===== config.mk =====
export PLATFORM = ihp-sg13g2
export DESIGN_NAME = dps_multi_controller
export DESIGN_NICKNAME = d
export VERILOG_FILES = /design/src/rtl/dps_pkg.sv /design/src/rtl/dps_channel.sv /design/src/rtl/dps_multi_controller.sv
export SDC_FILE = /design/constraint.sdc
export NUM_CORES = 1
export LEC_CHECK = 0
export ABC_AREA = 1
export BUFFER_PORTS_ARGS = -buffer_cell sg13g2_buf_4
export CORE_MARGIN = 25
export CORE_UTILIZATION = 65
export CTS_BUF_LIST = sg13g2_buf_8
export DETAILED_ROUTE_END_ITERATION = 8
export GPL_ROUTABILITY_DRIVEN = 0
export PLACE_DENSITY = 0.95
export SYNTH_ARGS = -nofsm -noshare
export SYNTH_HDL_FRONTEND = slang
export SYNTH_SLANG_ARGS = --single-unit

===== constraint.sdc =====
create_clock -name psclk_i -period 3.9 [get_ports psclk_i]
set_input_delay 0.39 -clock psclk_i [delete_from_list [all_inputs] [get_ports psclk_i]]
set_output_delay 0.39 -clock psclk_i [all_outputs]
set_load 0.01 [all_outputs]

===== src/rtl/dps_pkg.sv =====
// Shared state encoding and saturating position arithmetic for the
// multi-channel MMCM dynamic-phase-shift controller.
package dps_pkg;

   localparam logic S_IDLE = 1'b0;
   localparam logic S_WAIT = 1'b1;

   // Positions are handled sign-extended to 64 bits so one function serves any TOT_W <= 64.
   function automatic logic signed [63:0] sat_inc(input logic signed [63:0] pos,
                                                  input logic              dir,
                                                  input int                tot_w);
      logic signed [63:0] max_v;
      logic signed [63:0] min_v;
      max_v = (64'sd1 <<< (tot_w - 1)) - 64'sd1;
      min_v = -max_v - 64'sd1;
      if (dir)
         sat_inc = (pos >= max_v) ? max_v : pos + 64'sd1;
      else
         sat_inc = (pos <= min_v) ? min_v : pos - 64'sd1;
   endfunction

endpackage


===== src/rtl/dps_channel.sv =====
// One phase-shift channel: toggle/locked synchronisers, IDLE/WAIT sequencer,
// psdone timeout, saturating position and sticky error flags.
module dps_channel
   import dps_pkg::*;
#(
   parameter int STEP_W         = 12,
   parameter int TOT_W          = 24,
   parameter int SYNC_STAGES    = 2,
   parameter int TIMEOUT_CYC    = 1023,
   parameter int REQUIRE_LOCKED = 0
) (
   input  logic                psclk_i,
   input  logic                rst_i,
   input  logic                toggle_i,
   input  logic [STEP_W-1:0]   steps_i,
   input  logic                locked_i,
   input  logic                psdone_i,
   input  logic                err_clr_i,
   output logic                psen_o,
   output logic                psincdec_o,
   output logic                busy_o,
   output logic                ack_o,
   output logic                timeout_o,
   output logic                overrun_o,
   output logic [TOT_W-1:0]    total_steps_o
);

   localparam int TMR_W = $clog2(TIMEOUT_CYC + 1);

   logic [SYNC_STAGES-1:0]  tog_sync_reg;
   logic [SYNC_STAGES-1:0]  lock_sync_reg;
   logic                    tog_dly_reg;

   logic                    state_reg,   state_next;
   logic                    dir_reg,     dir_next;
   logic [STEP_W-1:0]       rem_reg,     rem_next;
   logic [TMR_W-1:0]        timer_reg,   timer_next;
   logic signed [TOT_W-1:0] pos_reg,     pos_next;
   logic                    psen_reg,    psen_next;
   logic                    ack_reg,     ack_next;
   logic                    timeout_reg, timeout_next;
   logic                    overrun_reg, overrun_next;

   logic                    cmd;
   logic                    locked_s;
   logic                    gate_ok;
   logic                    psdone_ok;
   logic                    last_step;
   logic                    lock_abort;
   logic                    timer_exp;
   logic [STEP_W-1:0]       steps_mag;

   assign cmd        = tog_sync_reg[SYNC_STAGES-1] ^ tog_dly_reg;
   assign locked_s   = lock_sync_reg[SYNC_STAGES-1];
   assign gate_ok    = (REQUIRE_LOCKED == 0) || locked_s;
   // A psdone coincident with our own psen cannot answer it; ignoring it keeps psen pulses apart.
   assign psdone_ok  = psdone_i && !psen_reg;
   assign last_step  = (rem_reg == STEP_W'(1));
   assign lock_abort = (REQUIRE_LOCKED != 0) && !locked_s;
   assign timer_exp  = (timer_reg == TMR_W'(TIMEOUT_CYC - 1));
   // Two's-complement negation also maps the most-negative count onto 2^(STEP_W-1) unsigned.
   assign steps_mag  = steps_i[STEP_W-1] ? -steps_i : steps_i;

   always_ff @(posedge psclk_i or posedge rst_i) begin
      if (rst_i) begin
         tog_sync_reg  <= '0;
         lock_sync_reg <= '0;
         tog_dly_reg   <= 1'b0;
         state_reg     <= S_IDLE;
         dir_reg       <= 1'b0;
         rem_reg       <= '0;
         timer_reg     <= '0;
         pos_reg       <= '0;
         psen_reg      <= 1'b0;
         ack_reg       <= 1'b0;
         timeout_reg   <= 1'b0;
         overrun_reg   <= 1'b0;
      end else begin
         tog_sync_reg  <= {tog_sync_reg[SYNC_STAGES-2:0], toggle_i};
         lock_sync_reg <= {lock_sync_reg[SYNC_STAGES-2:0], locked_i};
         tog_dly_reg   <= tog_sync_reg[SYNC_STAGES-1];
         state_reg     <= state_next;
         dir_reg       <= dir_next;
         rem_reg       <= rem_next;
         timer_reg     <= timer_next;
         pos_reg       <= pos_next;
         psen_reg      <= psen_next;
         ack_reg       <= ack_next;
         timeout_reg   <= timeout_next;
         overrun_reg   <= overrun_next;
      end
   end

   always_comb begin
      state_next = state_reg;
      case (state_reg)
         S_IDLE: begin
            if (cmd && gate_ok && (steps_i != '0))
               state_next = S_WAIT;
         end
         default: begin
            if (psdone_ok) begin
               if (last_step || lock_abort)
                  state_next = S_IDLE;
            end else if (timer_exp) begin
               state_next = S_IDLE;
            end
         end
      endcase
   end

   always_comb begin
      logic timeout_set;
      logic overrun_set;
      dir_next    = dir_reg;
      rem_next    = rem_reg;
      timer_next  = timer_reg;
      pos_next    = pos_reg;
      psen_next   = 1'b0;
      ack_next    = ack_reg;
      timeout_set = 1'b0;
      overrun_set = 1'b0;
      case (state_reg)
         S_IDLE: begin
            if (cmd && gate_ok) begin
               if (steps_i == '0) begin
                  ack_next = ~ack_reg;
               end else begin
                  dir_next   = ~steps_i[STEP_W-1];
                  rem_next   = steps_mag;
                  psen_next  = 1'b1;
                  timer_next = '0;
               end
            end
         end
         default: begin
            overrun_set = cmd;
            timer_next  = timer_reg + TMR_W'(1);
            if (psdone_ok) begin
               pos_next   = TOT_W'(sat_inc(64'(pos_reg), dir_reg, TOT_W));
               timer_next = '0;
               if (last_step || lock_abort) begin
                  ack_next = ~ack_reg;
                  rem_next = '0;
               end else begin
                  rem_next  = rem_reg - STEP_W'(1);
                  psen_next = 1'b1;
               end
            end else if (timer_exp) begin
               timeout_set = 1'b1;
               ack_next    = ~ack_reg;
               rem_next    = '0;
               timer_next  = '0;
            end
         end
      endcase
      // Flag set takes priority over a simultaneous clear.
      timeout_next = timeout_set | (timeout_reg & ~err_clr_i);
      overrun_next = overrun_set | (overrun_reg & ~err_clr_i);
   end

   assign psen_o        = psen_reg;
   assign psincdec_o    = dir_reg;
   assign busy_o        = (state_reg == S_WAIT);
   assign ack_o         = ack_reg;
   assign timeout_o     = timeout_reg;
   assign overrun_o     = overrun_reg;
   assign total_steps_o = pos_reg;

endmodule


===== src/rtl/dps_multi_controller.sv =====
// NCH independent MMCM dynamic-phase-shift sequencers sharing one psclk domain;
// each channel slices its own fields out of the packed buses.
module dps_multi_controller
   import dps_pkg::*;
#(
   parameter int NCH            = 2,
   parameter int STEP_W         = 12,
   parameter int TOT_W          = 24,
   parameter int SYNC_STAGES    = 2,
   parameter int TIMEOUT_CYC    = 1023,
   parameter int REQUIRE_LOCKED = 0
) (
   input  logic                  psclk_i,
   input  logic                  rst_i,
   input  logic [NCH-1:0]        toggle_i,
   input  logic [NCH*STEP_W-1:0] steps_i,
   input  logic [NCH-1:0]        locked_i,
   input  logic [NCH-1:0]        psdone_i,
   input  logic [NCH-1:0]        err_clr_i,
   output logic [NCH-1:0]        psen_o,
   output logic [NCH-1:0]        psincdec_o,
   output logic [NCH-1:0]        busy_o,
   output logic [NCH-1:0]        ack_o,
   output logic [NCH-1:0]        timeout_o,
   output logic [NCH-1:0]        overrun_o,
   output logic [NCH*TOT_W-1:0]  total_steps_o
);

   genvar gi;
   generate
      for (gi = 0; gi < NCH; gi++) begin : g_ch
         dps_channel #(
            .STEP_W         (STEP_W),
            .TOT_W          (TOT_W),
            .SYNC_STAGES    (SYNC_STAGES),
            .TIMEOUT_CYC    (TIMEOUT_CYC),
            .REQUIRE_LOCKED (REQUIRE_LOCKED)
         ) u_ch (
            .psclk_i       (psclk_i),
            .rst_i         (rst_i),
            .toggle_i      (toggle_i[gi]),
            .steps_i       (steps_i[gi*STEP_W +: STEP_W]),
            .locked_i      (locked_i[gi]),
            .psdone_i      (psdone_i[gi]),
            .err_clr_i     (err_clr_i[gi]),
            .psen_o        (psen_o[gi]),
            .psincdec_o    (psincdec_o[gi]),
            .busy_o        (busy_o[gi]),
            .ack_o         (ack_o[gi]),
            .timeout_o     (timeout_o[gi]),
            .overrun_o     (overrun_o[gi]),
            .total_steps_o (total_steps_o[gi*TOT_W +: TOT_W])
         );
      end
   endgenerate

endmodule

[Word-level counts from Yosys, hierarchy flattened]
Index checks and enable logic that the tools add are counted.
Cells by class
  add/subtract/negate cells: 10
  multipliers: 0
  divide/modulo/power cells: 0
  $lt $le $gt $ge: 4
  eq/ne operators: 10
  shifts and indexed selects: 0
  mux-type cells: 68
  bitwise gates (word level): 20
  reduce and logical (&&, ||, !) cells: 24
Operators with widths (count)
  $mux 12: 14
  $mux 24: 6
  $mux 10: 10
  $add 24x2->24 const B: 2
  $ge 24x24->1 const B: 2
  $le 24x24->1 const B: 2
  $sub 24x2->24 const B: 2
  $mux 1: 38
  $eq 12x1->1 const B: 2
  $logic_not 12->1: 2
  $neg 12->12: 2
  $reduce_bool 12->1: 2
  $sub 12x1->12 const B: 2
  $add 10x1->10 const B: 2
  $eq 10x10->1 const B: 2
  $ne 3x3->1 const B: 4
  $reduce_and 3->1: 4
  $not 1->1: 10
  $reduce_and 2->1: 4
  $reduce_and 4->1: 2
  $reduce_bool 2->1: 4
  $and 1x1->1: 4
  $logic_and 1x1->1: 4
  $ne 2x1->1 const B: 2
  3 further kinds: 8
Storage, ports and cells
  flip-flop bits (word level): 110
  latch bits: 0
  memory bits (writable): 0
  bits in read-only memories: 0
  input port bits: 34
  output and inout bits: 60
  memories kept: 0

[Depth between registers and ports, before layout]
Gate-level depths: netlist (run 1).
  word-level depth: 5
  depth in mapped cells: 19
  depth with buffers taken out: 18

[Modules after synthesis]
Synthesis (run 1) repeated with hierarchy kept, for this count alone.
Unflattened totals
  cell total of the unflattened synthesis: 1114
  area total of the unflattened synthesis: 14366.2 µm²
By module, submodules not included
  dps_channel: times used 2, cells an instance 557, area an instance 7183.1 µm²

[Worst setup path before layout (run 1)]
Ideal clock, no wire load.
  path kind: register to register
  from: register g_ch[0].u_ch.pos_reg[0]
  to: register g_ch[0].u_ch.pos_reg[1]
  setup time: 128 ps
  arrival time: 1882 ps
  setup slack: 1890 ps
  cell stages (with the launch flop): 19
  cells stage by stage: dfrbpq_1 -> buf_8 -> nor2_2 -> nand2_1 -> nor2_2 -> nand2_2 -> nor3_2 -> nand3_1 -> nor3_2 -> nand3_1 -> buf_2 -> nor3_2 -> nand2_2 -> nor2b_2 -> a21oi_2 -> buf_4 -> buf_4 -> nand2_1 -> a22oi_1
On the way
  cells in the longest elaborated chain, start to end: 3
  elaborated cells between the ends (all ways): 7
  classes of those cells: add/sub: 2; order compare: 2; mux: 3
Ends and longest elaborated chain
  start: declaration: RTL line dps_channel.sv:38  | logic signed [TOT_W-1:0] pos_reg, pos_next;
  start signal: assignment: RTL line dps_channel.sv:86  | pos_reg <= pos_next;
  $sub 24x2->24, or another cell as far along: RTL line dps_pkg.sv:19  | sat_inc = (pos <= min_v) ? min_v : pos - 64'sd1;
  $mux 24 (on tied branches): RTL line dps_pkg.sv:19, dps_pkg.sv:17
  $mux 24 *: RTL line dps_pkg.sv:16  | if (dir)
Mark *: on every way between the ends. The rest lies on a longest branch, timed or not.
A chain may end at the register's enable or synchronous reset.

[Worst setup path after layout (run 1)]
  from: register g_ch[0].u_ch.pos_reg[0]
  to: register g_ch[0].u_ch.pos_reg[6]
Same word-level chain as after synthesis.

==> run_results.csv, run 1 <==
group,metric,value,unit
sta,worst_pin_slew,0.343,ns
setup_path,worst-path-max-fanout,7,
floorplan,nWellTaps,0,
sta,drv_slew,0,
logic_synthesis,postSynthAreaPerCell,12.7,um^2
logic_synthesis,yosysWarnings,1,
logic_synthesis,yosysSeqAreaShare,0.390,
global_route,grt_overflow,0,
global_route,grt_max_degree,17,
logic_synthesis,synth-seq-cells,110,
logic_synthesis,synth_area,0.0138,mm^2
floorplan,die_h,196,um
floorplan,fp.dieW,196,um
clock_network,cts_resized,0,
sta,setup_tns,0,ns
route,viasPerCell,6.20,
route,drt-total-wl,27.4,mm
floorplan,core-area,0.0208,mm^2
clock_network,post-cts-setup-buffer-count,0,
setup_path,crit_type,"reg -> reg",
place,hpwl,21.5,mm
setup_path,cp_data_arrival_time,2.93,ns
hold_path,hp-class,"reg -> reg",
global_route,grt_pass1_wl,44.7,mm
logic_synthesis,syn_inst,1092,
route,firstDrtPassIters,4,
global_route,grt_usage,0.0950,
route,routed-via-count,7443,
clock_network,cts_tree,"done",
logic_synthesis,synth_cell_types,32,
pwr,p_leak,0.425,uW
sta,fin_skew,0.00720,ns
cells_and_area,diodes,0,
pwr,power_density,313,mW/mm^2
cells_and_area,drive_gt1_frac,0.135,
setup_path,crit_required,3.99,ns
flow_run,cap_violations,0,
route,ant_nets,0,
floorplan,dieArea,0.0383,mm^2
cells_and_area,largest_reg_flops,48,
route,wl_per_cell,22.8,um
setup_path,critical_path.endpoint_type,"register",
global_route,antenna_found_initial,0,
route,drtIter0Drc,566,
route,top_layer_used,"Metal5",
floorplan,io_pins,94,
clock_network,cts-hold-fix-buffers,0,
cells_and_area,layout.nets,1235,
clock_network,cts_buffers,17,
sta,post-route-period-util,0.727,
sta,fin_hold_ws,0.194,ns
route,wl_metal3,11.7,mm
sta,fmax,0.352,GHz
sta,setup_viol,0,
route,metal2_length,14.6,mm
status,outcome,"complete, but fails checks",
clock_network,clk_latency,0.23,ns
floorplan,placementRows,38,
route,drc_errors,0,
sta,rsz0062_at_grt,"false",
floorplan,start_util,0.664,
clock_network,cts_max_level,4,
cells_and_area,area_delta_synth_final,11.8,%
sta,drv_fanout,1,
setup_path,crit_path_start_kind,"register",
logic_synthesis,synthFlopType,"dfrbpq_1",
clock_network,path_clk_slew,0.03,ns
pwr,report.power.total,4840,uW
place,port_buffers,91,
global_route,grt_pass1_vias,7120,
pwr,peakVddDrop,7.09,mV
clock_network,cts_sinks,110,
cells_and_area,fin_util,0.742,
sta,finalCriticalPeriod,2.84,ns
clock_network,cts_buffer_depth,2,
route,metal4_length,1.13,mm
logic_synthesis,synth_fp_nets,1126,
sta,relSlewSlack,0.863,
status,violations,"max-fanout violations",
sta,hold_violations,0,
clock_network,cts-root-buf,"buf_8",
==> cell families after synthesis <==
logic type             after synthesis  share of synthesized area
multiplexers                         2                    0.00263
buffers and inverters              206                     0.0965
XOR/XNOR                            36                     0.0378
flip-flops                         110                      0.390
AO/OA/AOI/OAI                      191                      0.133
AND/OR/NAND/NOR                    547                      0.340
==> path summary, 6_finish.rpt <==
check	start	endpoint	slack, ns	cells past startpoint
min reg2reg	g_ch[1].u_ch.tog_sync_reg[0]	g_ch[1].u_ch.tog_sync_reg[1]	0.19	0
max	g_ch[0].u_ch.total_steps_o[0]	g_ch[0].u_ch.total_steps_o[6]	1.06	14
min in group asynchronous	rst_i	g_ch[0].u_ch.timeout_o	0.47	2
max in group asynchronous	rst_i	g_ch[1].u_ch.total_steps_o[11]	2.47	6
max reg2reg	g_ch[0].u_ch.total_steps_o[0]	g_ch[0].u_ch.total_steps_o[6]	1.06	14
min	g_ch[1].u_ch.tog_sync_reg[0]	g_ch[1].u_ch.tog_sync_reg[1]	0.19	0
==> routing by layer <==
layer   up-vias  GRT usage
Metal5        -          0
Metal4        2    0.00251
Metal3      249      0.142
Metal2     3324      0.247
Metal1     3868          -
==> cell usage after synthesis (8+ instances only) <==
library cell	instances	share of area
xnor2_1	32	0.034
nand4_1	16	0.013
nor3_2	16	0.019
inv_1	138	0.054
dfrbpq_1	110	0.39
nor2_2	8	0.0063
nand2b_1	26	0.017
nand3_1	79	0.052
buf_1	55	0.029
nor2_1	139	0.073
a22oi_1	23	0.018
nand2_2	16	0.013
a21oi_2	11	0.012
o21ai_1	72	0.047
nor2b_1	10	0.0066
a21oi_1	84	0.055
nand3b_1	11	0.010
nand2_1	155	0.081
nor3_1	51	0.033
==> power breakdown <==
part	internal (uW)	switching (uW)	total, uW
sequential	2060	292	2350
combinational	802	1100	1910
clock	320	268	588
==> cell type report <==
type,count,area [um^2]
Multi-Input combinational cell,776,7100
Sequential cell,110,5390
Fill cell,968,5370
Timing Repair Buffer,157,1800
Inverter,139,758
Clock buffer,17,401
Clock inverter,2,10.9
==> layout by cell type, fill, tap and decap left out, types with 5 or more instances in the layout <==
| cell | synthesis | layout |
|---|---|---|
| inv_1 | 138 | 140 |
| and3_1 | 6 | 6 |
| nor3_2 | 16 | 16 |
| and2_1 | 5 | 5 |
| nand3_1 | 79 | 79 |
| a21oi_2 | 11 | 11 |
| buf_8 | 1 | 17 |
| nand2_2 | 16 | 16 |
| nor2_1 | 139 | 139 |
| a22oi_1 | 23 | 23 |
| nor4_1 | 6 | 6 |
| nor3_1 | 51 | 51 |
| nand4_1 | 16 | 16 |
| xnor2_1 | 32 | 32 |
| o21ai_1 | 72 | 72 |
| nand3b_1 | 11 | 11 |
| nand2_1 | 155 | 155 |
| buf_4 | 3 | 91 |
| a21oi_1 | 84 | 84 |
| dfrbpq_1 | 110 | 110 |
| buf_1 | 55 | 66 |
| nor2_2 | 8 | 8 |
| nor2b_1 | 10 | 10 |
| nand2b_1 | 26 | 26 |
==> per-stage QoR <==
| stage | cell area (um^2) | worst slack (ns) | instances |
|---|---|---|---|
| detailed placement | 15000 | 1.10 | 1182 |
| finish | 15500 | 1.06 | 1201 |
| CTS | 15500 | 1.09 | 1201 |
| floorplan | 13800 | 1.41 | 1092 |
| global placement | 15000 | 1.24 | 1182 |
| global route | 15500 | 0.810 | 1201 |
==> critical path, stage by stage (launching register included) <==
cell and delay [ns]:
dfrbpq_1 0.28, nand3_1 0.25, nor3_2 0.19, nand4_1 0.30, nor3_2 0.22, nand4_1 0.29, nor2_2 0.10, nand2_2 0.08
nor2b_2 0.11, nand3_1 0.25, buf_1 0.21, buf_1 0.20, nand2_2 0.06, a21oi_2 0.05, a22oi_1 0.10
No activity file was read; power rests on OpenSTA's default activity.
==> inputs of run 2 (changes only) <==
--- a/config.mk
+++ b/config.mk
@@ -8,11 +8,11 @@
 export ABC_AREA = 1
 export BUFFER_PORTS_ARGS = -buffer_cell sg13g2_buf_4
 export CORE_MARGIN = 25
-export CORE_UTILIZATION = 65
+export CORE_UTILIZATION = 61
 export CTS_BUF_LIST = sg13g2_buf_8
 export DETAILED_ROUTE_END_ITERATION = 8
 export GPL_ROUTABILITY_DRIVEN = 0
-export PLACE_DENSITY = 0.95
+export PLACE_DENSITY = 0.92
 export SYNTH_ARGS = -nofsm -noshare
 export SYNTH_HDL_FRONTEND = slang
 export SYNTH_SLANG_ARGS = --single-unit
==> constraint.sdc (replaced) <==
create_clock -name psclk_i -period 2.7 [get_ports psclk_i]
set_input_delay 0.27 -clock psclk_i [delete_from_list [all_inputs] [get_ports psclk_i]]
set_output_delay 0.27 -clock psclk_i [all_outputs]
set_load 0.01 [all_outputs]
==> run 2 against run 1 <==
Via count decreased by 1.6%. Utilization is 4.1 points lower. Die area is 4.9% higher. Non-clock buffer count is 4 higher. Global-route usage decreased by 0.63 points. Routed wire length down 4.0%. Clock-buffer cell count is the same. Register-to-register slack worse by 0.85 ns. The run still ends with max-fanout violations unresolved. Highest routed layer is now Metal4.
==> run_results.csv, run 2 (synthesized netlist as in run 1, its figures left out) <==
group,metric,value,unit
status,outcome,"complete, but fails checks",
status,violations,"max-fanout violations",
clock_network,cts_buffers,17,
sta,relSlewSlack,0.864,
floorplan,nWellTaps,0,
pwr,power_density,449,mW/mm^2
pwr,peakVddDrop,7.50,mV
pwr,report.power.total,6960,uW
clock_network,path_clk_slew,0.03,ns
setup_path,critPathSlowestCell,"nand4_1",
hold_path,hp-class,"in -> reg",
setup_path,crit_path_start_kind,"register",
pwr,combinationalPowerShare,0.393,
cells_and_area,mostFrequentLayoutCells,"nand2_1 (155), inv_1 (140), nor2_1 (139), dfrbpq_1 (110), buf_4 (91)",
cells_and_area,layout.nets,1239,
pwr,p_int,4590,uW
sta,setup_viol,0,
clock_network,cts_tree,"done",
clock_network,cts_resized,0,
sta,drv_fanout,1,
pwr,p_leak,0.503,uW
cells_and_area,nFillCells,1079,
place,hpwl,20.7,mm
setup_path,reg2reg_from,"g_ch[0].u_ch.total_steps_o[1]",
setup_path,critical-path-top-delay-family,"simple AND/OR/NAND/NOR gates",
global_route,grt_pass1_wl,42.6,mm
route,viasPerCell,6.08,
setup_path,cp-startpoint,"g_ch[0].u_ch.total_steps_o[1]",
setup_path,crit_type,"reg -> reg",
setup_path,cp_data_arrival_time,2.61,ns
place,port_buffers,91,
floorplan,dieArea,0.0402,mm^2
clock_network,cts-root-buf,"buf_8",
route,drt-total-wl,26.3,mm
global_route,grt_max_degree,17,
setup_path,crit_chain,"nand3_1 -> nor3_2 -> nand4_1 -> nor3_2 -> nand4_1 -> nor2_2 -> nand2_2 -> nor2b_2 -> nand3_1 -> buf_1 -> buf_1 -> nand3_1 -> nand2_1 -> nand2_1 -> nand2_1 -> nand2_1",
cells_and_area,largest_reg_flops,48,
floorplan,fp.dieW,201,um
setup_path,crit_required,2.82,ns
hold_path,min_from,"toggle_i[0]",
sta,finalCriticalPeriod,2.49,ns
sta,fmax,0.401,GHz
route,drc_errors,0,
setup_path,rrSetupSlack,0.21,ns
cells_and_area,instances_no_fill,1205,
route,routed-via-count,7322,
floorplan,io_pins,94,
sta,hold_violations,0,
route,firstDrtPassIters,5,
pwr,pwr-share-clk,0.120,
floorplan,placementRows,39,
flow_run,cap_violations,0,
clock_network,post-cts-setup-buffer-count,0,
cells_and_area,drive_gt1_frac,0.135,
route,drtIter0Drc,545,
clock_network,cts_max_level,4,
pwr,power.switching,2360,uW
setup_path,worst-path-max-fanout,6,
pwr,power_switching_share,0.340,
setup_path,crit_buf_inv,2,
global_route,grt_pass1_vias,7019,
cells_and_area,area_delta_synth_final,12.1,%
pwr,power_frac_seq,0.487,
setup_path,critical_path.endpoint_type,"register",
sta,rsz0062_at_grt,"false",
cells_and_area,diodes,0,
cells_and_area,layout_commonest_cell,"nand2_1",
setup_path,cpPeakStageDelay,0.29,ns
clock_network,clk_latency,0.23,ns
clock_network,cts_buffer_depth,2,
global_route,grt_overflow,0,
route,wl_per_cell,21.8,um
place,post-place-cells,1186,
global_route,grt_usage,0.0887,
floorplan,core-area,0.0221,mm^2
setup_path,crit_path_frequent_cell,"nand2_1",
sta,setup_tns,0,ns
sta,fin_skew,0.00360,ns
floorplan,die_h,201,um
clock_network,cts_sinks,110,
sta,worst_pin_slew,0.342,ns
global_route,antenna_found_initial,0,
cells_and_area,fin_util,0.701,
clock_network,cts-hold-fix-buffers,0,
floorplan,start_util,0.626,
sta,drv_slew,0,
sta,post-route-period-util,0.923,
route,ant_nets,0,
## run 2: worst paths after layout
check,to,cells after the start
worst max-delay path,g_ch[0].u_ch.total_steps_o[19],16
min in group asynchronous,g_ch[0].u_ch.total_steps_o[22],2
worst min register to register,g_ch[0].u_ch.tog_sync_reg[1],0
max in group asynchronous,g_ch[0].u_ch.timer_reg[8],5
worst max register to register,g_ch[0].u_ch.total_steps_o[19],16
worst min-delay path,g_ch[0].u_ch.tog_sync_reg[0],1
## run 2: power by group through the flow
stage                     registers [uW]  logic, uW  clock network (uW)
after global routing                3450       3060                 911
after CTS                           3380       2730                 854
after global placement              3380       2610                   0
after floorplan                     3280       1900                   0
final                               3390       2740                 839
after detailed placement            3400       2710                   0
## run 2: area by class of cell
| cell class | count | area [um^2] | area share |
|---|---|---|---|
| clock inverters | 2 | 10.9 | 0.000703 |
| clock buffers | 17 | 401 | 0.0259 |
| flip-flops and latches | 110 | 5390 | 0.348 |
| inverters | 139 | 758 | 0.0490 |
| repair buffers | 161 | 1830 | 0.118 |
| multi-input cells | 776 | 7100 | 0.458 |
## run 2: through the flow
step	worst slack (ns)	hold WS, ns	instance area, um^2
2_1_floorplan	0.334	0.184	13800
3_5_place_dp	0.271	0.184	15100
3_3_place_gp	0.407	0.185	15100
5_1_grt	0.0164	0.0800	15500
6_report	0.209	0.123	15500
4_1_cts	0.245	0.0998	15500
## run 2: routing by layer
| metal | wire length (um) | part of all wire | global-route usage | vias up |
|---|---|---|---|---|
| Metal1 | - | - | - | 3875 |
| Metal2 | 14400 | 0.55 | 0.236 | 3239 |
| Metal3 | 11000 | 0.42 | 0.130 | 208 |
| Metal4 | 892 | 0.034 | 0 | 0 |
| Metal5 | 0 | 0 | 0 | - |
==> inputs of run 3 (changes only) <==
--- a/config.mk
+++ b/config.mk
@@ -7,12 +7,14 @@
 export LEC_CHECK = 0
 export ABC_AREA = 1
 export BUFFER_PORTS_ARGS = -buffer_cell sg13g2_buf_4
+export CELL_PAD_IN_SITES_DETAIL_PLACEMENT = 0
+export CELL_PAD_IN_SITES_GLOBAL_PLACEMENT = 1
 export CORE_MARGIN = 25
-export CORE_UTILIZATION = 61
+export CORE_UTILIZATION = 46
 export CTS_BUF_LIST = sg13g2_buf_8
 export DETAILED_ROUTE_END_ITERATION = 8
 export GPL_ROUTABILITY_DRIVEN = 0
-export PLACE_DENSITY = 0.92
+export PLACE_DENSITY = 0.91
 export SYNTH_ARGS = -nofsm -noshare
 export SYNTH_HDL_FRONTEND = slang
 export SYNTH_SLANG_ARGS = --single-unit
==> run 3 against run 2 <==
The flow still finishes with violations (max-fanout violations). Flip-flop and latch count is the same. Total power shrank 0.26%. Routed wire length grew 1.0%. Non-clock buffer count grew 10. Register-to-register slack gained 0.25 ns. Sequential power is essentially flat. Sequential share of layout area shrank 0.18 points. Combinational power shrank 1%. Highest routed layer is now Metal5.
==> run_results.csv, run 3 (synthesized netlist as in run 1, its figures left out) <==
group,metric,value,unit
cells_and_area,instances_no_fill,1215,
hold_path,min_from,"toggle_i[1]",
clock_network,cts_buffer_depth,2,
hold_path,hold_depth,1,
setup_path,cpPeakStageDelay,0.26,ns
setup_path,rrSetupSlack,0.46,ns
cells_and_area,mostFrequentLayoutCells,"nand2_1 (155), inv_1 (140), nor2_1 (139), dfrbpq_1 (110), buf_4 (92)",
cells_and_area,layout_commonest_cell,"nand2_1",
setup_path,worst-path-max-fanout,7,
clock_network,post-cts-setup-buffer-count,0,
clock_network,cts_sinks,110,
setup_path,critPathSlowestCell,"nand4_1",
sta,relSlewSlack,0.878,
setup_path,crit_path_start_kind,"register",
floorplan,placementRows,45,
sta,worst_pin_slew,0.305,ns
pwr,power_density,446,mW/mm^2
route,viasPerCell,5.91,
hold_path,worstHoldEndpoint,"g_ch[1].u_ch.tog_sync_reg[0]",
place,place_area,0.0152,mm^2
floorplan,nWellTaps,0,
clock_network,path_clk_slew,0.03,ns
sta,finalCriticalPeriod,2.24,ns
global_route,grt_max_degree,17,
sta,fmax,0.446,GHz
pwr,peakVddDrop,3.80,mV
cells_and_area,register_area,0.00539,mm^2
status,outcome,"complete, but fails checks",
sta,rsz0062_at_grt,"false",
cells_and_area,largest_reg_flops,48,
clock_network,cts_max_level,4,
cells_and_area,drive_gt1_frac,0.135,
setup_path,critical-path-top-delay-family,"simple AND/OR/NAND/NOR gates",
route,drt-total-wl,26.6,mm
route,wl_metal3,12.1,mm
sta,hold_violations,0,
floorplan,core-area,0.0294,mm^2
setup_path,crit_chain,"inv_1 -> nand4_1 -> nor3_2 -> nand4_1 -> nor3_2 -> nand3_1 -> nor3_2 -> nand2_2 -> nor2_2 -> nand2_2 -> nand2_2 -> buf_1 -> a21oi_1 -> nor2_1 -> nor2_1",
flow_run,cap_violations,0,
route,metal4_length,299,um
route,drc_errors,0,
clock_network,cts_tree,"done",
route,routed-via-count,7186,
route,firstDrtPassIters,4,
floorplan,die_h,223,um
sta,fin_skew,0.00468,ns
floorplan,start_util,0.470,
global_route,antenna_found_initial,0,
setup_path,crit_type,"reg -> reg",
global_route,grt_pass1_vias,7268,
cells_and_area,area_delta_synth_final,12.6,%
clock_network,cts_buffers,17,
pwr,p_leak,0.936,uW
sta,drv_fanout,1,
floorplan,fp.dieW,223,um
cells_and_area,layout.nets,1249,
route,ant_nets,0,
sta,fin_ws,0.457,ns
cells_and_area,multi_input_area,0.00710,mm^2
place,place_ws,0.301,ns
setup_path,crit_buf_inv,2,
sta,post-route-period-util,0.831,
route,wl_per_cell,21.9,um
global_route,grt_pass1_wl,43.3,mm
place,hpwl,20.9,mm
setup_path,crit_required,2.83,ns
cells_and_area,diodes,0,
global_route,grt_usage,0.0710,
route,drtIter0Drc,361,
sta,setup_tns,0,ns
setup_path,critical_path.endpoint_type,"register",
clock_network,cts-root-buf,"buf_8",
clock_network,cts-hold-fix-buffers,0,
clock_network,cts_resized,0,
setup_path,cp_data_arrival_time,2.37,ns
cells_and_area,nFillCells,1742,
setup_path,reg2reg_from,"g_ch[1].u_ch.total_steps_o[2]",
cells_and_area,fin_area,0.0156,mm^2
sta,setup_viol,0,
hold_path,hp-class,"in -> reg",
global_route,grt_overflow,0,
floorplan,dieArea,0.0499,mm^2
route,metal2_length,14.1,mm
setup_path,r2r_cells,15,
sta,drv_slew,0,
sta,fin_hold_ws,0.118,ns
place,port_buffers,91,
clock_network,clk_latency,0.24,ns
floorplan,io_pins,94,
status,violations,"max-fanout violations",
setup_path,r2r-end,"g_ch[1].u_ch.total_steps_o[2]",
place,post-place-cells,1196,
-- run 3: cell types whose count changed in the layout (fill, tap and decap cells not counted), sizes merged --
| cell | change |
|---|---|
| buf | +10 |
-- run 3: area by class of cell --
cell class              instances  area share
multi-input cells             776       0.456
flip-flops and latches        110       0.346
repair buffers                171       0.123
inverters                     139      0.0487
clock buffers                  17      0.0258
clock inverters                 2    0.000699
-- run 3: worst register-to-register path, stage by stage (launching register included) --
cell	delay, ns
dfrbpq_1	0.21
inv_1	0.10
nand4_1	0.26
nor3_2	0.17
nand4_1	0.18
nor3_2	0.13
nand3_1	0.16
nor3_2	0.19
nand2_2	0.09
nor2_2	0.10
nand2_2	0.14
nand2_2	0.08
buf_1	0.16
a21oi_1	0.07
nor2_1	0.06
nor2_1	0.03
-- run 3: per-layer routing --
layer	track usage	vias to the layer above	share of wire
Metal1	-	3896	-
Metal2	0.170	3225	0.53
Metal3	0.119	63	0.46
Metal4	0	2	0.011
Metal5	0	-	0.00049
-- run 3: worst max-delay path by stage --
stage                                             start                              to  slack (ns)  depth (start not counted)
after floorplan                                   rst_i              g_ch[0].u_ch.ack_o        0.33                          1
after global placement                      steps_i[12]        g_ch[1].u_ch.rem_reg[10]        0.36                         18
after detailed placement                    steps_i[12]        g_ch[1].u_ch.rem_reg[10]        0.30                         18
after CTS                 g_ch[1].u_ch.total_steps_o[2]   g_ch[1].u_ch.total_steps_o[1]        0.45                         15
after global routing      g_ch[1].u_ch.total_steps_o[0]  g_ch[1].u_ch.total_steps_o[13]        0.16                         13
final                     g_ch[1].u_ch.total_steps_o[2]   g_ch[1].u_ch.total_steps_o[2]        0.46                         15
-- run 3: through the flow --
step	util	total power, uW
after floorplan	-	5180
after global placement	0.516	6070
after detailed placement	0.516	6110
after CTS	0.530	7000
after global routing	0.530	7430
final	0.530	6940
-- run 3: report_power, final --
part           total, uW  internal, uW  switching (uW)
combinational       2700          1170            1530
sequential          3380          2970             402
clock                865           462             403
total               6940          4610            2330
